File: config.mk
export PLATFORM = asap7
export DESIGN_NAME = hc02_gate_tester_flat
export DESIGN_NICKNAME = d
export VERILOG_FILES = /design/src/rtl/hc02_tester_pkg.sv /design/src/rtl/hc02_gate_tester_if.sv /design/src/rtl/hc_sync2.sv /design/src/rtl/hc02_gate_tester.sv /design/src/flat_wrapper.sv
export SDC_FILE = /design/constraint.sdc
export NUM_CORES = 1
export LEC_CHECK = 0
export BUFFER_PORTS_ARGS = -buffer_cell BUFx4_ASAP7_75t_R
export CORE_ASPECT_RATIO = 1.2
export CORE_MARGIN = 2
export CORE_UTILIZATION = 51
export CORNER = BC
export CTS_CLUSTER_SIZE = 40
export DETAILED_ROUTE_END_ITERATION = 6
export GPL_TIMING_DRIVEN = 1
export PLACE_DENSITY = 0.77
export RECOVER_POWER = 50
export SETUP_SLACK_MARGIN = 50.0
export SLEW_MARGIN = 10
export SYNTH_ARGS = -nofsm -noshare
export SYNTH_HDL_FRONTEND = slang
export SYNTH_HIERARCHICAL = 1
export SYNTH_MINIMUM_KEEP_SIZE = 0
export SYNTH_SLANG_ARGS = --single-unit
File: constraint.sdc
# times in ps, capacitances in fF
create_clock -name clk -period 260 [get_ports clk]
set_clock_uncertainty 10 [all_clocks]
set_input_delay 65 -clock clk [delete_from_list [all_inputs] [get_ports clk]]
set_output_delay 65 -clock clk [all_outputs]
set_load 0.5 [all_outputs]
File: src/rtl/hc02_tester_pkg.sv
// Shared types and constants for the 74HC02 quad-NOR gate tester.
package hc02_tester_pkg;

  localparam int unsigned NUM_GATES_DEF     = 4;
  localparam int unsigned SETTLE_CYCLES_DEF = 4;
  localparam int unsigned NUM_VEC           = 4;
  localparam int unsigned ERR_W             = $clog2(4 * NUM_GATES_DEF + 1);

  typedef enum logic [1:0] {
    IDLE   = 2'd0,
    SETTLE = 2'd1,
    SAMPLE = 2'd2,
    DONE   = 2'd3
  } state_t;

  typedef struct packed {
    logic a;
    logic b;
  } vec_t;

  // Gray-ordered stimulus; entry 0 is the least significant element.
  localparam vec_t [NUM_VEC-1:0] VEC_ROM = {vec_t'(2'b01), vec_t'(2'b11),
                                            vec_t'(2'b10), vec_t'(2'b00)};

  function automatic logic expected_nor(input logic a, input logic b);
    return ~(a | b);
  endfunction

  function automatic int unsigned err_width(input int unsigned n);
    return $clog2(4 * n + 1);
  endfunction

endpackage

File: src/rtl/hc02_gate_tester_if.sv
// Control/result and gate-side bus of the gate tester.
interface hc02_gate_tester_if
  import hc02_tester_pkg::*;
#(
  parameter int unsigned NUM_GATES = NUM_GATES_DEF
);

  localparam int unsigned ERR_BITS = err_width(NUM_GATES);

  logic                 start;
  logic                 abort;
  logic [NUM_GATES-1:0] drv_a;
  logic [NUM_GATES-1:0] drv_b;
  logic [NUM_GATES-1:0] dut_y;
  logic                 busy;
  logic                 done;
  logic                 pass;
  logic [NUM_GATES-1:0] fail_mask;
  logic [ERR_BITS-1:0]  err_count;
  logic [1:0]           first_fail_vec;

  modport master (
    output start, abort, dut_y,
    input  drv_a, drv_b, busy, done, pass, fail_mask, err_count, first_fail_vec
  );

  modport slave (
    input  start, abort, dut_y,
    output drv_a, drv_b, busy, done, pass, fail_mask, err_count, first_fail_vec
  );

endinterface

File: src/rtl/hc_sync2.sv
// Parameterized-width two-flop synchronizer with async active-low reset.
module hc_sync2 #(
  parameter int unsigned W = 1
) (
  input  logic         clk,
  input  logic         rst_n,
  input  logic [W-1:0] d,
  output logic [W-1:0] q
);

  logic [W-1:0] meta;

  always_ff @(posedge clk or negedge rst_n) begin
    if (!rst_n) begin
      meta <= '0;
      q    <= '0;
    end else begin
      meta <= d;
      q    <= meta;
    end
  end

endmodule

File: src/rtl/hc02_gate_tester.sv
// Sequential tester: applies the four NOR input vectors to every gate and
// scores the synchronized outputs into per-gate and aggregate results.
module hc02_gate_tester
  import hc02_tester_pkg::*;
#(
  parameter int unsigned NUM_GATES     = NUM_GATES_DEF,
  parameter int unsigned SETTLE_CYCLES = SETTLE_CYCLES_DEF
) (
  input  logic                clk,
  input  logic                rst_n,
  hc02_gate_tester_if.slave   bus
);

  localparam int unsigned ERR_BITS  = err_width(NUM_GATES);
  localparam int unsigned CNT_W     = $clog2(SETTLE_CYCLES);
  localparam logic [CNT_W-1:0] CNT_LOAD  = CNT_W'(SETTLE_CYCLES - 1);
  localparam logic [1:0]       VIDX_LAST = 2'(NUM_VEC - 1);

  state_t               state_q, state_d;
  logic [CNT_W-1:0]     cnt_q, cnt_d;
  logic [1:0]           vidx_q, vidx_d;
  logic [NUM_GATES-1:0] drv_a_q, drv_a_d, drv_b_q, drv_b_d;
  logic                 busy_q, busy_d, done_q, done_d, pass_q, pass_d;
  logic [NUM_GATES-1:0] fail_mask_q, fail_mask_d;
  logic [ERR_BITS-1:0]  err_q, err_d;
  vec_t                 ffv_q, ffv_d;

  logic [NUM_GATES-1:0] ysync;
  logic [NUM_GATES-1:0] exp_y;
  logic [NUM_GATES-1:0] mism;
  logic [ERR_BITS-1:0]  mism_cnt;
  vec_t                 cur_vec, nxt_vec;

  hc_sync2 #(.W(NUM_GATES)) u_sync (
    .clk   (clk),
    .rst_n (rst_n),
    .d     (bus.dut_y),
    .q     (ysync)
  );

  assign cur_vec = VEC_ROM[vidx_q];
  assign nxt_vec = VEC_ROM[2'(vidx_q + 2'd1)];
  assign exp_y   = {NUM_GATES{expected_nor(cur_vec.a, cur_vec.b)}};
  assign mism    = ysync ^ exp_y;

  always_comb begin
    mism_cnt = '0;
    for (int g = 0; g < NUM_GATES; g++) begin
      mism_cnt = mism_cnt + ERR_BITS'(mism[g]);
    end
  end

  always_ff @(posedge clk or negedge rst_n) begin
    if (!rst_n) begin
      state_q     <= IDLE;
      cnt_q       <= '0;
      vidx_q      <= '0;
      drv_a_q     <= '0;
      drv_b_q     <= '0;
      busy_q      <= 1'b0;
      done_q      <= 1'b0;
      pass_q      <= 1'b0;
      fail_mask_q <= '0;
      err_q       <= '0;
      ffv_q       <= '0;
    end else begin
      state_q     <= state_d;
      cnt_q       <= cnt_d;
      vidx_q      <= vidx_d;
      drv_a_q     <= drv_a_d;
      drv_b_q     <= drv_b_d;
      busy_q      <= busy_d;
      done_q      <= done_d;
      pass_q      <= pass_d;
      fail_mask_q <= fail_mask_d;
      err_q       <= err_d;
      ffv_q       <= ffv_d;
    end
  end

  // Next-state and next-output logic; abort overrides every active state.
  always_comb begin
    state_d     = state_q;
    cnt_d       = cnt_q;
    vidx_d      = vidx_q;
    drv_a_d     = drv_a_q;
    drv_b_d     = drv_b_q;
    busy_d      = busy_q;
    done_d      = 1'b0;
    pass_d      = pass_q;
    fail_mask_d = fail_mask_q;
    err_d       = err_q;
    ffv_d       = ffv_q;

    if (bus.abort && (state_q != IDLE)) begin
      state_d = IDLE;
      drv_a_d = '0;
      drv_b_d = '0;
      busy_d  = 1'b0;
      pass_d  = 1'b0;
    end else begin
      case (state_q)
        IDLE: begin
          if (bus.start && !bus.abort) begin
            fail_mask_d = '0;
            err_d       = '0;
            ffv_d       = '0;
            pass_d      = 1'b0;
            vidx_d      = '0;
            drv_a_d     = {NUM_GATES{VEC_ROM[0].a}};
            drv_b_d     = {NUM_GATES{VEC_ROM[0].b}};
            cnt_d       = CNT_LOAD;
            busy_d      = 1'b1;
            state_d     = SETTLE;
          end
        end
        SETTLE: begin
          if (cnt_q == '0) state_d = SAMPLE;
          else             cnt_d   = cnt_q - CNT_W'(1);
        end
        SAMPLE: begin
          fail_mask_d = fail_mask_q | mism;
          err_d       = err_q + mism_cnt;
          if ((mism != '0) && (fail_mask_q == '0)) ffv_d = cur_vec;
          if (vidx_q != VIDX_LAST) begin
            vidx_d  = 2'(vidx_q + 2'd1);
            drv_a_d = {NUM_GATES{nxt_vec.a}};
            drv_b_d = {NUM_GATES{nxt_vec.b}};
            cnt_d   = CNT_LOAD;
            state_d = SETTLE;
          end else begin
            done_d  = 1'b1;
            pass_d  = ((fail_mask_q | mism) == '0);
            drv_a_d = '0;
            drv_b_d = '0;
            state_d = DONE;
          end
        end
        DONE: begin
          busy_d  = 1'b0;
          state_d = IDLE;
        end
        default: state_d = IDLE;
      endcase
    end
  end

  assign bus.drv_a          = drv_a_q;
  assign bus.drv_b          = drv_b_q;
  assign bus.busy           = busy_q;
  assign bus.done           = done_q;
  assign bus.pass           = pass_q;
  assign bus.fail_mask      = fail_mask_q;
  assign bus.err_count      = err_q;
  assign bus.first_fail_vec = ffv_q;

endmodule

File: src/flat_wrapper.sv
// flat-port wrapper written by rule: the top's interface ports become plain ports
module hc02_gate_tester_flat import hc02_tester_pkg::*;
#(
  parameter int unsigned NUM_GATES     = NUM_GATES_DEF,
  parameter int unsigned SETTLE_CYCLES = SETTLE_CYCLES_DEF
)
  (clk, rst_n, bus_start, bus_abort, bus_dut_y, bus_drv_a, bus_drv_b, bus_busy, bus_done, bus_pass, bus_fail_mask, bus_err_count, bus_first_fail_vec);
  hc02_gate_tester_if #(.NUM_GATES(NUM_GATES)) bus_i ();
  input  logic clk;
  input  logic rst_n;
  input wire logic [$bits(bus_i.start)-1:0] bus_start;
  input wire logic [$bits(bus_i.abort)-1:0] bus_abort;
  input wire logic [$bits(bus_i.dut_y)-1:0] bus_dut_y;
  output wire logic [$bits(bus_i.drv_a)-1:0] bus_drv_a;
  output wire logic [$bits(bus_i.drv_b)-1:0] bus_drv_b;
  output wire logic [$bits(bus_i.busy)-1:0] bus_busy;
  output wire logic [$bits(bus_i.done)-1:0] bus_done;
  output wire logic [$bits(bus_i.pass)-1:0] bus_pass;
  output wire logic [$bits(bus_i.fail_mask)-1:0] bus_fail_mask;
  output wire logic [$bits(bus_i.err_count)-1:0] bus_err_count;
  output wire logic [$bits(bus_i.first_fail_vec)-1:0] bus_first_fail_vec;
  assign bus_i.start = bus_start;
  assign bus_i.abort = bus_abort;
  assign bus_i.dut_y = bus_dut_y;
  assign bus_drv_a = bus_i.drv_a;
  assign bus_drv_b = bus_i.drv_b;
  assign bus_busy = bus_i.busy;
  assign bus_done = bus_i.done;
  assign bus_pass = bus_i.pass;
  assign bus_fail_mask = bus_i.fail_mask;
  assign bus_err_count = bus_i.err_count;
  assign bus_first_fail_vec = bus_i.first_fail_vec;
  hc02_gate_tester #(.NUM_GATES(NUM_GATES), .SETTLE_CYCLES(SETTLE_CYCLES)) u_core (.clk(clk), .rst_n(rst_n), .bus(bus_i));
endmodule
File: asap7_excerpts/config.mk
# Some lines of asap7/config.mk
# The design's config.mk overrides what is set with ?=.
export DONT_USE_CELLS          = *x1p*_ASAP7* *xp*_ASAP7*
export DONT_USE_CELLS          += SDF* ICG*
export IO_PLACER_H             ?= M4
export IO_PLACER_V             ?= M5
export MIN_ROUTING_LAYER       ?= M2
export MIN_CLK_ROUTING_LAYER   ?= M4
export MAX_ROUTING_LAYER       ?= M7
File: asap7_excerpts/tech.lef
# Some lines of asap7/lef/asap7_tech_1x_201209.lef
LAYER M2
  TYPE ROUTING ;
  DIRECTION HORIZONTAL ;
  WIDTH 0.018 ;
  PITCH 0.045 0.036 ;
END M2
LAYER M3
  TYPE ROUTING ;
  DIRECTION VERTICAL ;
  PITCH 0.036 ;
  WIDTH 0.018 ;
END M3
LAYER M4
  TYPE ROUTING ;
  DIRECTION HORIZONTAL ;
  PITCH 0.048 ;
  WIDTH 0.024 ;
END M4
LAYER M5
  TYPE ROUTING ;
  DIRECTION VERTICAL ;
  PITCH 0.048 ;
  WIDTH 0.024 ;
END M5
LAYER M6
  TYPE ROUTING ;
  DIRECTION HORIZONTAL ;
  PITCH 0.064 ;
  WIDTH 0.032 ;
END M6
LAYER M7
  TYPE ROUTING ;
  DIRECTION VERTICAL ;
  PITCH 0.064 ;
  WIDTH 0.032 ;
  TYPE ROUTING ;
  DIRECTION VERTICAL ;
END M7
# Some lines of asap7/lef/asap7sc7p5t_28_R_1x_220121a.lef
SITE asap7sc7p5t
  CLASS CORE ;
  SIZE 0.054 BY 0.270 ;
END asap7sc7p5t
File: asap7_excerpts/setRC.tcl
# Some lines of asap7/setRC.tcl
# Resistance in kohm and capacitance in fF, per um of wire. Final timing uses extracted values instead.
set_layer_rc -layer M2 -resistance 4.62311E-02 -capacitance 1.84542E-01
set_layer_rc -layer M3 -resistance 3.63251E-02 -capacitance 1.53955E-01
set_layer_rc -layer M4 -resistance 2.03083E-02 -capacitance 1.89434E-01
set_layer_rc -layer M5 -resistance 1.93005E-02 -capacitance 1.71593E-01
set_layer_rc -layer M6 -resistance 1.18619E-02 -capacitance 1.76146E-01
set_layer_rc -layer M7 -resistance 1.25311E-02 -capacitance 1.47030E-01
set_wire_rc -signal -resistance 3.23151E-02 -capacitance 1.73323E-01
set_wire_rc -clock -resistance 5.13971E-02 -capacitance 1.44549E-01
File: asap7_excerpts/cells.lib
/* An excerpt, not the whole library; the values are those that the flow read. It holds, for a
   selection of cell families, the type with the most total area after synthesis (run 1). It also
   covers part of the worst setup path after layout (run 1). Some of that path's arcs have their
   delay table, with only the index points near the path's slews and loads. Where several tables fit
   an arc's edges, the slowest sets its delay; tables that set no delay on this path are left out.
   The other tables are samples, cut to their first index points. All files have the units and
   conditions of the first. Everything else is left out. */
/* asap7/lib/NLDM/asap7sc7p5t_INVBUF_RVT_FF_nldm_220122.lib.gz */
library (asap7sc7p5t_INVBUF_RVT_FF_nldm_211120) {
  delay_model : table_lookup;
  capacitive_load_unit (1,ff);
  leakage_power_unit : "1pW";
  time_unit : "1ps";
  voltage_unit : "1V";
  nom_temperature : 0;
  nom_voltage : 0.77;
  operating_conditions (PVT_0P77V_0C) {
    process : 1;
    temperature : 0;
    voltage : 0.77;
  }
  lu_table_template (delay_template_7x7_x1) {
    variable_1 : input_net_transition;
    variable_2 : total_output_net_capacitance;
  }
  cell (INVx1_ASAP7_75t_R) {
    area : 0.04374;
    leakage_power () {
      value : 32.6162;
    }
    pin (Y) {
      direction : output;
      function : "!A";
      max_capacitance : 46.08;
      timing () {
        related_pin : "A";
        timing_sense : negative_unate;
        timing_type : combinational;
        cell_rise (delay_template_7x7_x1) {
          index_1 ("20, 40");
          index_2 ("0.72, 1.44, 2.88");
          values ( \
            "8.68634, 11.5546, 16.0743", \
            "11.5826, 15.3862, 21.4407" \
          );
        }
      }
    }
    pin (A) {
      direction : input;
      capacitance : 0.683716;
    }
  }
}
/* asap7/lib/NLDM/asap7sc7p5t_OA_RVT_FF_nldm_211120.lib.gz */
library (asap7sc7p5t_OA_RVT_FF_nldm_211120) {
  cell (OA21x2_ASAP7_75t_R) {
    area : 0.10206;
    leakage_power () {
      value : 118.393;
    }
    pin (Y) {
      direction : output;
      function : "(A1 * B) + (A2 * B)";
      max_capacitance : 92.16;
    }
    pin (A1) {
      direction : input;
      capacitance : 0.618357;
    }
    pin (A2) {
      direction : input;
      capacitance : 0.64849;
    }
    pin (B) {
      direction : input;
      capacitance : 0.636321;
    }
  }
}
/* asap7/lib/NLDM/asap7sc7p5t_SIMPLE_RVT_FF_nldm_211120.lib.gz */
library (asap7sc7p5t_SIMPLE_RVT_FF_nldm_250407) {
  lu_table_template (delay_template_7x7) {
    variable_1 : input_net_transition;
    variable_2 : total_output_net_capacitance;
  }
  cell (AND2x2_ASAP7_75t_R) {
    area : 0.08748;
    pin (Y) {
      direction : output;
      function : "(A * B)";
      max_capacitance : 92.16;
      timing () {
        related_pin : "B";
        timing_sense : positive_unate;
        timing_type : combinational;
        cell_rise (delay_template_7x7) {
          index_1 ("5, 10");
          index_2 ("1.44, 2.88, 5.76");
          values ( \
            "14.5526, 17.064, 21.3821", \
            "16.0074, 18.5079, 22.8394" \
          );
        }
      }
    }
    pin (A) {
      direction : input;
      capacitance : 0.565527;
    }
    pin (B) {
      direction : input;
      capacitance : 0.577011;
    }
  }
  cell (FAx1_ASAP7_75t_R) {
    area : 0.20412;
    pin (CON) {
      direction : output;
      function : "(!A * !B) + (!A * !CI) + (!B * !CI)";
      max_capacitance : 46.08;
      timing () {
        related_pin : "A";
        timing_sense : negative_unate;
        timing_type : combinational;
        when : "(!B * CI)";
        cell_fall (delay_template_7x7) {
          index_1 ("5, 10, 20");
          index_2 ("1.44, 2.88");
          values ( \
            "14.2678, 20.1642", \
            "15.3753, 21.2833", \
            "17.4043, 23.3177" \
          );
        }
      }
    }
    pin (SN) {
      direction : output;
      function : "(A * B * !CI) + (A * !B * CI) + (!A * B * CI) + (!A * !B * !CI)";
      max_capacitance : 46.08;
      timing () {
        related_pin : "CON";
        timing_sense : negative_unate;
        timing_type : combinational_fall;
        when : "(A * B * !CI)";
        cell_fall (delay_template_7x7) {
          index_1 ("40, 80");
          index_2 ("0.72, 1.44");
          values ( \
            "13.8285, 17.8343", \
            "17.2182, 22.5335" \
          );
        }
      }
    }
    pin (A) {
      direction : input;
      capacitance : 2.04328;
    }
    pin (B) {
      direction : input;
      capacitance : 2.24198;
    }
    pin (CI) {
      direction : input;
      capacitance : 1.65129;
    }
  }
  cell (NOR2x1_ASAP7_75t_R) {
    area : 0.08748;
    cell_leakage_power : 45.8729;
    leakage_power () {
      value : 45.8729;
    }
    pin (Y) {
      direction : output;
      function : "(!A * !B)";
      max_capacitance : 46.08;
    }
    pin (A) {
      direction : input;
      capacitance : 1.08944;
    }
    pin (B) {
      direction : input;
      capacitance : 1.10419;
    }
  }
  cell (XNOR2x2_ASAP7_75t_R) {
    area : 0.16038;
    cell_leakage_power : 154.365;
    leakage_power () {
      value : 154.365;
    }
    pin (Y) {
      direction : output;
      function : "(A * B) + (!A * !B)";
      max_capacitance : 92.16;
      timing () {
        related_pin : "B";
        timing_sense : non_unate;
        timing_type : combinational;
        cell_rise (delay_template_7x7) {
          index_1 ("5, 10, 20");
          index_2 ("1.44, 2.88");
          values ( \
            "20.2804, 22.5535", \
            "21.748, 24.0141", \
            "24.3823, 26.647" \
          );
        }
      }
    }
    pin (A) {
      direction : input;
      capacitance : 1.08224;
    }
    pin (B) {
      direction : input;
      capacitance : 1.01434;
    }
  }
}
/* asap7/lib/NLDM/asap7sc7p5t_SEQ_RVT_FF_nldm_220123.lib */
library (asap7sc7p5t_SEQ_RVT_FF_nldm_220123) {
  lu_table_template (delay_template_7x7) {
    variable_1 : input_net_transition;
    variable_2 : total_output_net_capacitance;
  }
  power_lut_template (passive_power_template_7x1) {
    variable_1 : input_transition_time;
  }
  cell (DFFASRHQNx1_ASAP7_75t_R) {
    area : 0.37908;
    leakage_power () {
      value : 190.671;
    }
    pin (QN) {
      direction : output;
      function : "IQN";
      max_capacitance : 46.08;
      timing () {
        related_pin : "CLK";
        timing_sense : non_unate;
        timing_type : rising_edge;
        cell_fall (delay_template_7x7) {
          index_1 ("20, 40");
          index_2 ("1.44, 2.88, 5.76");
          values ( \
            "44.7739, 51.0991, 60.73", \
            "48.9207, 55.2367, 64.8754" \
          );
        }
      }
    }
    pin (CLK) {
      direction : input;
      capacitance : 0.503152;
      internal_power () {
        when : "(!D * !RESETN * !SETN * !QN)";
        rise_power (passive_power_template_7x1) {
          index_1 ("5, 10, 20");
          values ( \
            "0.3345, 0.32966, 0.324972" \
          );
        }
      }
    }
    pin (D) {
      direction : input;
      capacitance : 0.623429;
    }
    pin (RESETN) {
      direction : input;
      capacitance : 0.802909;
    }
    pin (SETN) {
      direction : input;
      capacitance : 1.16446;
    }
    ff (IQN,IQNN) {
      clear : "!SETN";
      clocked_on : "CLK";
      next_state : "!D";
      preset : "!RESETN";
    }
  }
}
**Word level (Yosys, flattened, before mapping)**

Index checks and enable logic that the tools add are counted.

- Bitwise operators: 5
- Equal/unequal tests: 11
- $lt $le $gt $ge: 2
- Add/subtract/negate cells: 6
- Muxes and demuxes: 38
- Reductions and logical operators: 22

Operators by type and width:

| operator | count |
|---|---|
| $mux 2 | 12 |
| $pmux 4 s2 | 3 |
| $mux 4 | 5 |
| $add 5x1->5 | 2 |
| $pmux 5 s2 | 1 |
| $reduce_bool 3->1 | 3 |
| $bmux 2 s2 | 2 |
| $logic_not 4->1 | 2 |
| $mux 1 | 8 |
| $pmux 2 s2 | 2 |
| $pmux 2 s4 | 1 |
| $reduce_and 4->1 | 2 |
| $lt 2x3->1 const B | 2 |
| $ne 2x1->1 const B | 3 |
| $ne 3x1->1 const B | 2 |
| $pmux 2 s3 | 1 |
| $reduce_and 2->1 | 3 |
| $reduce_and 3->1 | 2 |
| $add 5x5->5 | 1 |
| $mux 5 | 1 |
| $reduce_and 5->1 | 1 |
| $eq 2x2->1 const B | 2 |
| $logic_not 2->1 | 2 |
| $ne 2x2->1 const B | 2 |
| other kinds (14) | 19 |

- Word-level logic and storage cells: 98
- Bits of input ports: 8
- Output and inout bits: 22
- Register bits after elaboration: 36

**Depth between registers and ports, before layout**

Gate-level depths: netlist (run 1).

- Word-level depth: 10
- Gate-level depth with buffers: 11
- Mapped depth without buffers: 10

**By module**

The synthesis (run 1) kept the hierarchy.

By module, submodules not included:

| module | area an instance (um2) | cells each | instances | sequential area each (um2) |
|---|---|---|---|---|
| hc02_gate_tester | 20.193 | 148 | 1 | 8.340 |
| hc_sync2 | 3.660 | 17 | 1 | 3.033 |

**Worst setup path before layout (run 1)**

No wires, ideal clock.

- Path kind: register to register
- Start point: register u_core.vidx_q[0]
- End point: register u_core.err_q[2], in the netlist u_core/bus.err_count[2]
- Buffers on the path: 1
- Path slack: -34.0 ps
- Arrival time: 269.4 ps
- Stages on the path, launching flop included: 12
- Path through: DFFASRHQNx1 > BUFx6f > AND2x4 > XNOR2x2 > INVx1 > FAx1 > INVx1 > FAx1 > FAx1 > AND4x1 > XNOR2x2 > AND2x2

- Word-level cells in the longest chain between the ends: 10

RTL lines:

| item | line | RTL |
|---|---|---|
| start: declaration | hc02_gate_tester.sv:21 | `logic [1:0] vidx_q, vidx_d;` |
| start signal: assignment | hc02_gate_tester.sv:69 | `vidx_q <= vidx_d;` |
| $bmux 2 s2 (*) | hc02_gate_tester.sv:41 | `assign cur_vec = VEC_ROM[vidx_q];` |
| $mux 2 (not written as such) (*) | hc02_gate_tester.sv:41 |  |
| $or 1x1->1 (*) | hc02_tester_pkg.sv:26 | `return ~(a \| b);` |
| $not 1->1 (*) | hc02_tester_pkg.sv:26 |  |
| $xor 4x4->4 (*) | hc02_gate_tester.sv:44 | `assign mism = ysync ^ exp_y;` |
| $add 1x1->2 | hc02_gate_tester.sv:49 | `mism_cnt = mism_cnt + ERR_BITS'(mism[g]);` |
| $add 5x1->5 | hc02_gate_tester.sv:49 |  |
| $add 5x1->5 (*) | hc02_gate_tester.sv:49 |  |
| $add 5x5->5 (*) | hc02_gate_tester.sv:123 | `err_d = err_q + mism_cnt;` |
| $pmux 5 s2 (*) | hc02_gate_tester.sv:102 | `case (state_q)` |
| end signal: assignment | hc02_gate_tester.sv:76 | `err_q <= err_d;` |
| end: declaration | hc02_gate_tester.sv:25 | `logic [ERR_BITS-1:0] err_q, err_d;` |

Mark *: on every way between the ends. The rest lies on a longest branch, timed or not. The select of a mux whose other input is x is not followed.
A chain may end at the register's enable or synchronous reset.

**Final worst setup path (run 1)**

Ends and elaborated chain as after synthesis.

**The excerpt's cells in the synthesized netlist (run 1)**

Cells by type:

| library cell | count | area (um2) |
|---|---|---|
| DFFASRHQNx1 | 30 | 11.372 |
| INVx1 | 29 | 1.268 |
| OA21x2 | 11 | 1.123 |
| NOR2x1 | 11 | 0.962 |
| XNOR2x2 | 6 | 0.962 |
| FAx1 | 3 | 0.612 |
| AND2x2 | 4 | 0.350 |
| types not in the excerpt (26) | 71 | 7.203 |
| all cells | 165 | 23.853 |

**Worst setup path after layout (run 1), arc by arc**

Extracted parasitics: loads include the wires, and delays are computed at the effective capacitance, not at the whole load.

- Path kind: register to register
- Launch clock arrival: 37.7 ps

Arc by arc:

| library cell | timing arc | transitions | wire delay to the input (ps) | input transition (ps) | load capacitance (fF) | arc delay (ps) | output arrival (ps) |
|---|---|---|---|---|---|---|---|
| DFFASRHQNx1 | CLK -> QN | rise -> fall | 0.0 | 24.4 | 1.85 | 47.4 | 85.1 |
| AND2x4 | A -> Y | fall -> fall | 0.1 | 21.7 | 2.71 | 19.5 | 104.7 |
| XNOR2x2 | B -> Y | fall -> rise | 0.2 | 7.2 | 2.26 | 22.2 | 127.1 |
| INVx2 | A -> Y | rise -> fall | 0.2 | 11.3 | 2.49 | 7.2 | 134.5 |
| FAx1 | B -> CON | fall -> rise | 0.3 | 9.2 | 3.73 | 31.8 | 166.6 |
| FAx1 | CON -> SN | rise -> fall | 0.0 | 57.4 | 0.74 | 15.4 | 182.0 |
| INVx1 | A -> Y | fall -> rise | 0.1 | 21.4 | 2.14 | 14.0 | 196.0 |
| FAx1 | A -> CON | rise -> fall | 0.2 | 18.2 | 2.57 | 21.6 | 217.8 |
| FAx1 | CI -> CON | fall -> rise | 0.2 | 33.8 | 0.78 | 21.8 | 239.8 |
| AND4x1 | B -> Y | rise -> rise | 0.1 | 32.0 | 1.11 | 26.6 | 266.6 |
| XNOR2x2 | B -> Y | rise -> rise | 0.1 | 13.1 | 0.68 | 21.4 | 288.0 |
| AND2x2 | B -> Y | rise -> rise | 0.1 | 7.1 | 0.96 | 14.3 | 302.4 |

- Arrival time: 302.5 ps
- Required time: 275.4 ps
- Path slack: -27.1 ps

==> reports/metrics.cfg, run 1 <==
[outcome]
status = finished with violations
violations = negative setup slack

[timing]
rsz0062_at_grt = true
setup_ws_ps = -27.1
worst_pin_slew_ps = 99.2
period_minus_slack_ps = 287
hold_viol = 0
max_slew_margin_pct = 69.0
max_freq_ghz = 3.48
period_share_pct = 110
drv_slew = 0
setup-violations-final = 4
tns_ps = -83.3

[critical_path]
start_kind = register
worst-endpoint-arrival_ps = 302
required_ps = 275
cp_max_fo = 3
critPathKind = register to register
cp-end-kind = register

[cells_and_area]
syn_to_final_growth_pct = 23.9
n_antenna_cell = 0
final_cell_mix = 30 x DFFASRHQNx1, 30 x TIEHIx1, 28 x BUFx4
final_cells = 277
drive_above_1_share_pct = 39.9
final_cell_area_um2 = 29.6
nets = 233

[floorplan]
die_y_um = 11.5
coreArea_um2 = 44.9
die_w_um = 10.2
io_pins = 30
die_area_um2 = 118
start_util_pct = 53.2
rows = 27

[clocking]
root_buffer = BUFx2
clkSlewWorstSetupHoldPaths_ps = 24
cts_setup_buffers = 0
htreeDepth = 2
cts_buffers = 5
cts_buffer_depth = 2
clk_latency_ps = 38
hold_buffers = 0
cts_tree = done
clock_sinks = 30

[placed_design]
dp.final_hpwl_um = 345
place_congestion = 0.521
dpl_cell_area_um2 = 29.0
dp_cells = 269
port-buffer-count = 29
dp_slack_ps = -22.6

[run]
max_cap_viol_count = 0

[synth]
ys_warn_count = 34
ys_types = 33
synthCells = 165
postSynthAreaPerCell_um2 = 0.145
yosysSeqAreaShare_pct = 47.7
synth_ff_type = DFFASRHQNx1
synth-async-reset-ratio_pct = 100
ys_ff_latch = 30
syn_area_um2 = 23.9

[global_route]
grt_max_degree = 31
grt_pass1_vias = 1560
track_usage_pct = 4.61
grt_pass1_wl_um = 708
globalRoute.totalOverflow = 0

[detailed_routing]
drt-m2-wl_um = 144
detail_route.wl_per_cell_um = 1.54
drtIter0Drc = 18
drt_wl_total_um = 427
drc_errors = 0
antenna_left = 0
wl_m3_um = 219
dr.pass1.iters = 4
dr_total_vias = 1568
vias_per_cell = 5.66
dr_wl_m4_um = 54

[min_path]
min_path_type = primary input to register

[power_and_ir_drop]
p_per_area_nw_per_um2 = 21700
p_leak_uw = 0.0149
ir_drop_mv = 5.59

## cells in the mapped netlist, types with 3 or more instances
library cell	count	area, um^2
DFFASRHQNx1	30	11.4
INVx1	29	1.27
NOR2x1	11	0.962
OA21x2	11	1.12
AO21x1	8	0.700
BUFx2	8	0.583
INVx3	8	0.583
XNOR2x2	6	0.962
AND2x2	4	0.350
AND4x1	4	0.408
OA211x2	4	0.467
AND3x1	3	0.262
AO32x1	3	0.350
BUFx6f	3	0.437
FAx1	3	0.612
OAI22x1	3	0.437
OR4x1	3	0.306
## routing by layer
metal  vias to the layer above  share of wire (%)  global-route usage, %
M6                           0                  0                      0
M7                           -                  0                      0
M2                         869                 34                   9.01
M3                          87                 51                   9.35
M5                           0                2.1                   1.17
M4                          13                 13                   2.98
M1                         599                  -                      -
## cell type report
class / instances / area (um^2)
clock buffers: 5 / 0.365
fillers: 251 / 15.3
well taps: 54 / 1.57
inverters: 38 / 1.94
clock inverters: 3 / 0.248
tie cells: 30 / 1.31
flip-flops and latches: 30 / 11.4
multi-input cells: 82 / 9.29
repair buffers: 35 / 3.46
## stage by stage
stage               hold slack (ps)  utilization (%)  power [uW]
floorplan                      24.3                -         482
global placement               24.3             64.5         536
detailed placement             24.6             64.5         542
CTS                            18.1             65.9         644
global route                   15.6             65.9         663
finish                         18.3             65.9         642
## report_power, final
group          leakage [uW]  internal (uW)  switching [uW]
clock              0.000397           33.1            69.7
sequential          0.00329            167            25.5
combinational        0.0112            175             172
total                0.0149            375             267
## final timing paths
| path | startpoint | end | slack [ps] | cells after the start |
|---|---|---|---|---|
| worst max-delay path | u_core/vidx_q[0]$_DFFE_PN0P_ | u_core/bus.err_count[2]$_DFFE_PN0P_ | -27 | 10 |
| worst max register to register | u_core/vidx_q[0]$_DFFE_PN0P_ | u_core/bus.err_count[2]$_DFFE_PN0P_ | -27 | 10 |
| max in group asynchronous | rst_n | u_core/bus.pass$_DFFE_PN0P_ | 188 | 1 |
| min in group asynchronous | rst_n | u_core/bus.fail_mask[3]$_DFFE_PN0P_ | 28 | 1 |
| worst min register to register | u_core/u_sync/meta[2]$_DFF_PN0_ | u_core/u_sync/q[2]$_DFF_PN0_ | 25 | 1 |
| worst min-delay path | bus_dut_y[1] | u_core/u_sync/meta[1]$_DFF_PN0_ | 18 | 1 |
## state kept, by name (all words and copies together), names as in the netlist
name,flops
u_core/bus.err_count,5
u_core/bus.fail_mask,4
u_core/u_sync/meta,4
u_core/u_sync/q,4
u_core/bus.first_fail_vec,2
u_core/cnt_q,2
u_core/state_q,2
u_core/vidx_q,2
u_core/bus.busy,1
u_core/bus.done,1
u_core/bus.drv_a,1
u_core/bus.drv_b,1
u_core/bus.pass,1
## kinds of logic after synthesis
family | Yosys count | synth area share, %
buffers and inverters | 51 | 13.0
AND/OR/NAND/NOR | 39 | 16.4
AO/OA/AOI/OAI | 33 | 15.4
flip-flops | 30 | 47.7
XOR/XNOR | 6 | 4.03
adder cells (fa/ha/maj) | 4 | 3.12
other | 2 | 0.367
## what timing repair did
action | CTS | global route
gates cloned | 0 | 0
gates resized for setup | 1 | 0
pin swaps | 0 | 3
setup endpoints to repair | 5 | 5
## worst max-delay path: stages, from the launching register on
cell and delay (ps):
DFFASRHQNx1 47, AND2x4 20, XNOR2x2 22, INVx2 7, FAx1 47, INVx1 14, FAx1 22, FAx1 22
AND4x1 27, XNOR2x2 21, AND2x2 14
No activity file was read; power rests on OpenSTA's default activity.
==> inputs of run 2 (changes only) <==
- SKIP_LAST_GASP: default -> 1
==> run 2 against run 1 <==
The run still ends with negative setup slack unresolved. Sequential share of layout area hardly changed. Sequential cell count stayed put. Wire length decreased by 0.23%. Die area did not move. Worst setup slack improved by 1.1 ps. Core utilization about the same. Clock power about the same. Critical path type unchanged. Critical endpoint unchanged. Largest cell class unchanged.
==> reports/metrics.cfg, run 2 (synthesis gave the netlist of run 1 again) <==
[outcome]
status = finished with violations
violations = negative setup slack

[critical_path]
r2r_start = u_core/vidx_q[0]$_DFFE_PN0P_
r2r-end = u_core/bus.err_count[2]$_DFFE_PN0P_
required_ps = 275
slowest_delay_ps = 47
crit_chain = AND2x4 -> XNOR2x2 -> INVx1 -> FAx1 -> INVx1 -> FAx1 -> FAx1 -> AND4x1 -> XNOR2x2 -> AND2x2
rrSetupSlack_ps = -26
cp_common_cell = FAx1
cp_max_fo = 3
slowest_stage = DFFASRHQNx1
critPathKind = register to register
start_kind = register
cp-end-kind = register
worst-endpoint-arrival_ps = 301
rr_worst_depth = 10

[floorplan]
die_y_um = 11.5
rows = 27
die_area_um2 = 118
io_pins = 30
die_w_um = 10.2
start_util_pct = 53.2
coreArea_um2 = 44.9

[clocking]
hold_buffers = 0
clock_sinks = 30
htreeDepth = 2
postCtsResizedCells = 0
cts_buffer_depth = 2
cts_tree = done
root_buffer = BUFx2
clkSlewWorstSetupHoldPaths_ps = 24
clk_latency_ps = 38
cts_buffers = 5

[timing]
setup-violations-final = 4
hold_viol = 0
period_minus_slack_ps = 286
rsz0062_at_grt = true
max_slew_margin_pct = 69.2
worst_pin_slew_ps = 98.5
period_share_pct = 110
max_freq_ghz = 3.50
setup_ws_ps = -26.0
drv_slew = 0

[min_path]
min_path_type = primary input to register
min_from = bus_dut_y[3]
whs_path_depth = 1
hold_end = u_core/u_sync/meta[3]$_DFF_PN0_

[placed_design]
place_congestion = 0.521
dp.final_hpwl_um = 345
port-buffer-count = 29
dp_slack_ps = -22.6

[cells_and_area]
n_antenna_cell = 0
drive_above_1_share_pct = 39.5
syn_to_final_growth_pct = 23.8
final_cell_mix = 30 x DFFASRHQNx1, 30 x TIEHIx1, 28 x BUFx4, 28 x INVx1
largest_reg_flops = 5
nets = 233

[detailed_routing]
top_layer_used = M5
dr_wl_m4_um = 53
dr_total_vias = 1553
antenna_left = 0
detail_route.wl_per_cell_um = 1.54
dr.pass1.iters = 2
drt-m2-wl_um = 144
drt_wl_total_um = 426
wl_m3_um = 218
drtIter0Drc = 4
drc_errors = 0
vias_per_cell = 5.61

[power_and_ir_drop]
p_per_area_nw_per_um2 = 21700
ir_drop_mv = 5.58
design_power_total_uw = 641
p_leak_uw = 0.0149

[global_route]
grt_pass1_vias = 1556
grt_pass1_wl_um = 706
globalRoute.totalOverflow = 0
grt_max_degree = 31
track_usage_pct = 4.60

[run]
max_cap_viol_count = 0

## run 2: where the power goes
group	internal [uW]	leakage, uW	switching (uW)
clock	33.0	0.000397	69.8
sequential	167	0.00329	25.1
combinational	175	0.0112	171
total	375	0.0149	266
## run 2: worst max-delay path by stage
stage,to,slack (ps),start,depth (start not counted)
2_1_floorplan,u_core/bus.err_count[2]$_DFFE_PN0P_,-29,u_core/vidx_q[0]$_DFFE_PN0P_,11
3_3_place_gp,u_core/bus.err_count[2]$_DFFE_PN0P_,-18,u_core/vidx_q[0]$_DFFE_PN0P_,10
3_5_place_dp,u_core/bus.err_count[2]$_DFFE_PN0P_,-23,u_core/vidx_q[0]$_DFFE_PN0P_,10
4_1_cts,u_core/bus.err_count[2]$_DFFE_PN0P_,-27,u_core/vidx_q[0]$_DFFE_PN0P_,10
5_1_grt,u_core/bus.err_count[2]$_DFFE_PN0P_,-32,u_core/vidx_q[0]$_DFFE_PN0P_,10
6_report,u_core/bus.err_count[2]$_DFFE_PN0P_,-26,u_core/vidx_q[0]$_DFFE_PN0P_,10
## run 2: what timing repair did
item / CTS / global route
setup buffers: 0 / 0
gates cloned: 0 / 0
endpoints found under the setup margin: 5 / 5
## run 2: through the flow
step / instance area (um^2) / setup TNS [ps] / hold WS (ps) / cells / utilization (%)
3_3_place_gp: 29.0 / -44.4 / 24.3 / 269 / 64.5
3_5_place_dp: 29.0 / -63.3 / 24.6 / 269 / 64.5
6_report: 29.5 / -80.0 / 18.2 / 277 / 65.8
2_1_floorplan: 25.1 / -85.7 / 24.3 / 193 / -
5_1_grt: 29.5 / -105 / 15.6 / 277 / 65.8
4_1_cts: 29.6 / -82.7 / 18.1 / 277 / 65.9
## run 2: cell type report
class	instances	area [um^2]
clock buffer	5	0.365
clock inverter	3	0.248
fill	249	15.3
inverter	38	1.92
multi-input combinational	82	9.29
sequential	30	11.4
tap	54	1.57
tie	30	1.31
timing repair buffer	35	3.46
## run 2: per-layer routing
layer	GRT usage, %	vias to the layer above
M7	0	-
M6	0	0
M5	1.17	0
M4	2.98	14
M3	9.30	82
M2	9.01	858
M1	-	599
## run 2: worst max-delay path: cells and delay by family (launching register included)
family                     cells  cell delay [ps]
DFF                            1               47
buffers and inverters          2               21
xor gates and xnor gates       2               42
and+or+nand+nor                3               60
adders and majority gates      3               91
==> inputs of run 3 (changes only) <==
- CORE_ASPECT_RATIO: 1.2 -> default
==> run 3 against run 2 <==
The run still ends with negative setup slack unresolved. Hold slack gained 0.78 ps. Worst setup slack better by 3.4 ps. Core utilization rose by 1.9 points. Via count grew 0.13%. Final cell count shrank 2.2%. Global-route usage is essentially flat. Wire length increased by 0.94%. Largest cell class unchanged.
==> reports/metrics.cfg, run 3 (synthesis gave the netlist of run 1 again) <==
[outcome]
status = finished with violations
violations = negative setup slack

[global_route]
globalRoute.totalOverflow = 0
grt_pass1_wl_um = 707
grt_max_degree = 31
track_usage_pct = 4.60
grt_pass1_vias = 1492

[floorplan]
die_w_um = 10.8
start_util_pct = 54.5
die_area_um2 = 117
coreArea_um2 = 43.7
die_y_um = 10.8
io_pins = 30
rows = 24

[min_path]
min_path_type = primary input to register

[timing]
max_slew_margin_pct = 70.6
period_minus_slack_ps = 283
setup_ws_ps = -22.6
hold_viol = 0
max_freq_ghz = 3.54
period_share_pct = 109
drv_slew = 0
rsz0062_at_grt = true
tns_ps = -64.4
setup-violations-final = 4
worst_pin_slew_ps = 94.2

[cells_and_area]
nets = 233
regArea_um2 = 11.4
multi_input_area_um2 = 9.29
final_cell_area_um2 = 29.6
drive_above_1_share_pct = 39.9
largest_reg_flops = 5
n_antenna_cell = 0
fill_cells = 232
final_cell_mix = 30 x DFFASRHQNx1, 30 x TIEHIx1, 28 x BUFx4
fin_util_pct = 67.7
syn_to_final_growth_pct = 24.1

[power_and_ir_drop]
p_per_area_nw_per_um2 = 22600
p_leak_uw = 0.0152
ir_drop_mv = 5.72

[clocking]
clock_sinks = 30
htreeDepth = 2
cts_setup_buffers = 0
cts_buffer_depth = 2
cts_buffers = 5
clk_latency_ps = 37
clkSlewWorstSetupHoldPaths_ps = 21
root_buffer = BUFx2
cts_tree = done

[detailed_routing]
antenna_left = 0
dr_wl_m4_um = 48
dr.pass1.iters = 3
drc_errors = 0
drtIter0Drc = 37
drt_wl_total_um = 430
dr_total_vias = 1555
wl_m3_um = 209
drt-m2-wl_um = 163
detail_route.wl_per_cell_um = 1.59
vias_per_cell = 5.74

[placed_design]
dpl_cell_area_um2 = 28.8
dp.final_hpwl_um = 340
place_congestion = 0.496
port-buffer-count = 29

[critical_path]
start_kind = register
required_ps = 275
cp-end-kind = register
critPathKind = register to register
cp_max_fo = 3
worst-endpoint-arrival_ps = 298

[run]
max_cap_viol_count = 0

## run 3: path summary, 6_finish.rpt
path / from / to / slack (ps) / cells past startpoint
worst min register to register: u_core/u_sync/meta[1]$_DFF_PN0_ / u_core/u_sync/q[1]$_DFF_PN0_ / 23 / 1
worst max register to register: u_core/vidx_q[1]$_DFFE_PN0P_ / u_core/bus.err_count[2]$_DFFE_PN0P_ / -23 / 10
worst min-delay path: bus_dut_y[0] / u_core/u_sync/meta[0]$_DFF_PN0_ / 19 / 1
worst max-delay path: u_core/vidx_q[1]$_DFFE_PN0P_ / u_core/bus.err_count[2]$_DFFE_PN0P_ / -23 / 10
min in group asynchronous: rst_n / u_core/bus.first_fail_vec[0]$_DFFE_PN0P_ / 31 / 1
max in group asynchronous: rst_n / u_core/vidx_q[1]$_DFFE_PN0P_ / 190 / 1
## run 3: worst max-delay path, cell delays in order (launching register included)
cell and delay [ps]:
DFFASRHQNx1 47, AND2x4 20, XNOR2x2 22, INVx2 7, FAx1 47, INVx1 13
FAx1 22, FAx1 21, AND4x1 26, XNOR2x2 21, AND2x2 14
## run 3: what timing repair did
action	in CTS	in global routing
hold buffers	0	0
hold endpoints to repair	0	0
pin swaps	5	2
setup endpoints to repair	5	5
gates resized for setup	1	0
## run 3: stage by stage
step                      setup slack (ps)  power (uW)  hold slack, ps  cells
final                                -22.6         671            19.0    271
after detailed placement             -21.6         541            24.6    263
after floorplan                      -29.1         482            24.3    193
after global placement               -17.7         537            24.4    263
after global routing                 -31.5         695            16.4    271
after CTS                            -24.4         674            19.2    271
## run 3: metal layers
metal	GRT usage, %	vias to the layer above	part of all wire, %
M1	-	599	-
M2	9.74	848	38
M3	8.78	93	49
M4	2.69	15	11
M5	1.30	0	2.1
M6	0	0	0
M7	0	-	0
## run 3: final cells by class
type,instances,share of cell area [%]
clock buffers,8,2.86
multi-input cells,82,31.4
well taps,48,4.73
inverters,38,6.55
repair buffers,35,11.7
tie cells,30,4.43
flip-flops and latches,30,38.4
## run 3: where the power goes
part | total, uW | internal, uW | switching [uW] | leakage (uW)
Sequential | 193 | 167 | 25.3 | 0.00329
Combinational | 344 | 175 | 169 | 0.0112
Clock | 134 | 73.6 | 60.2 | 0.000641
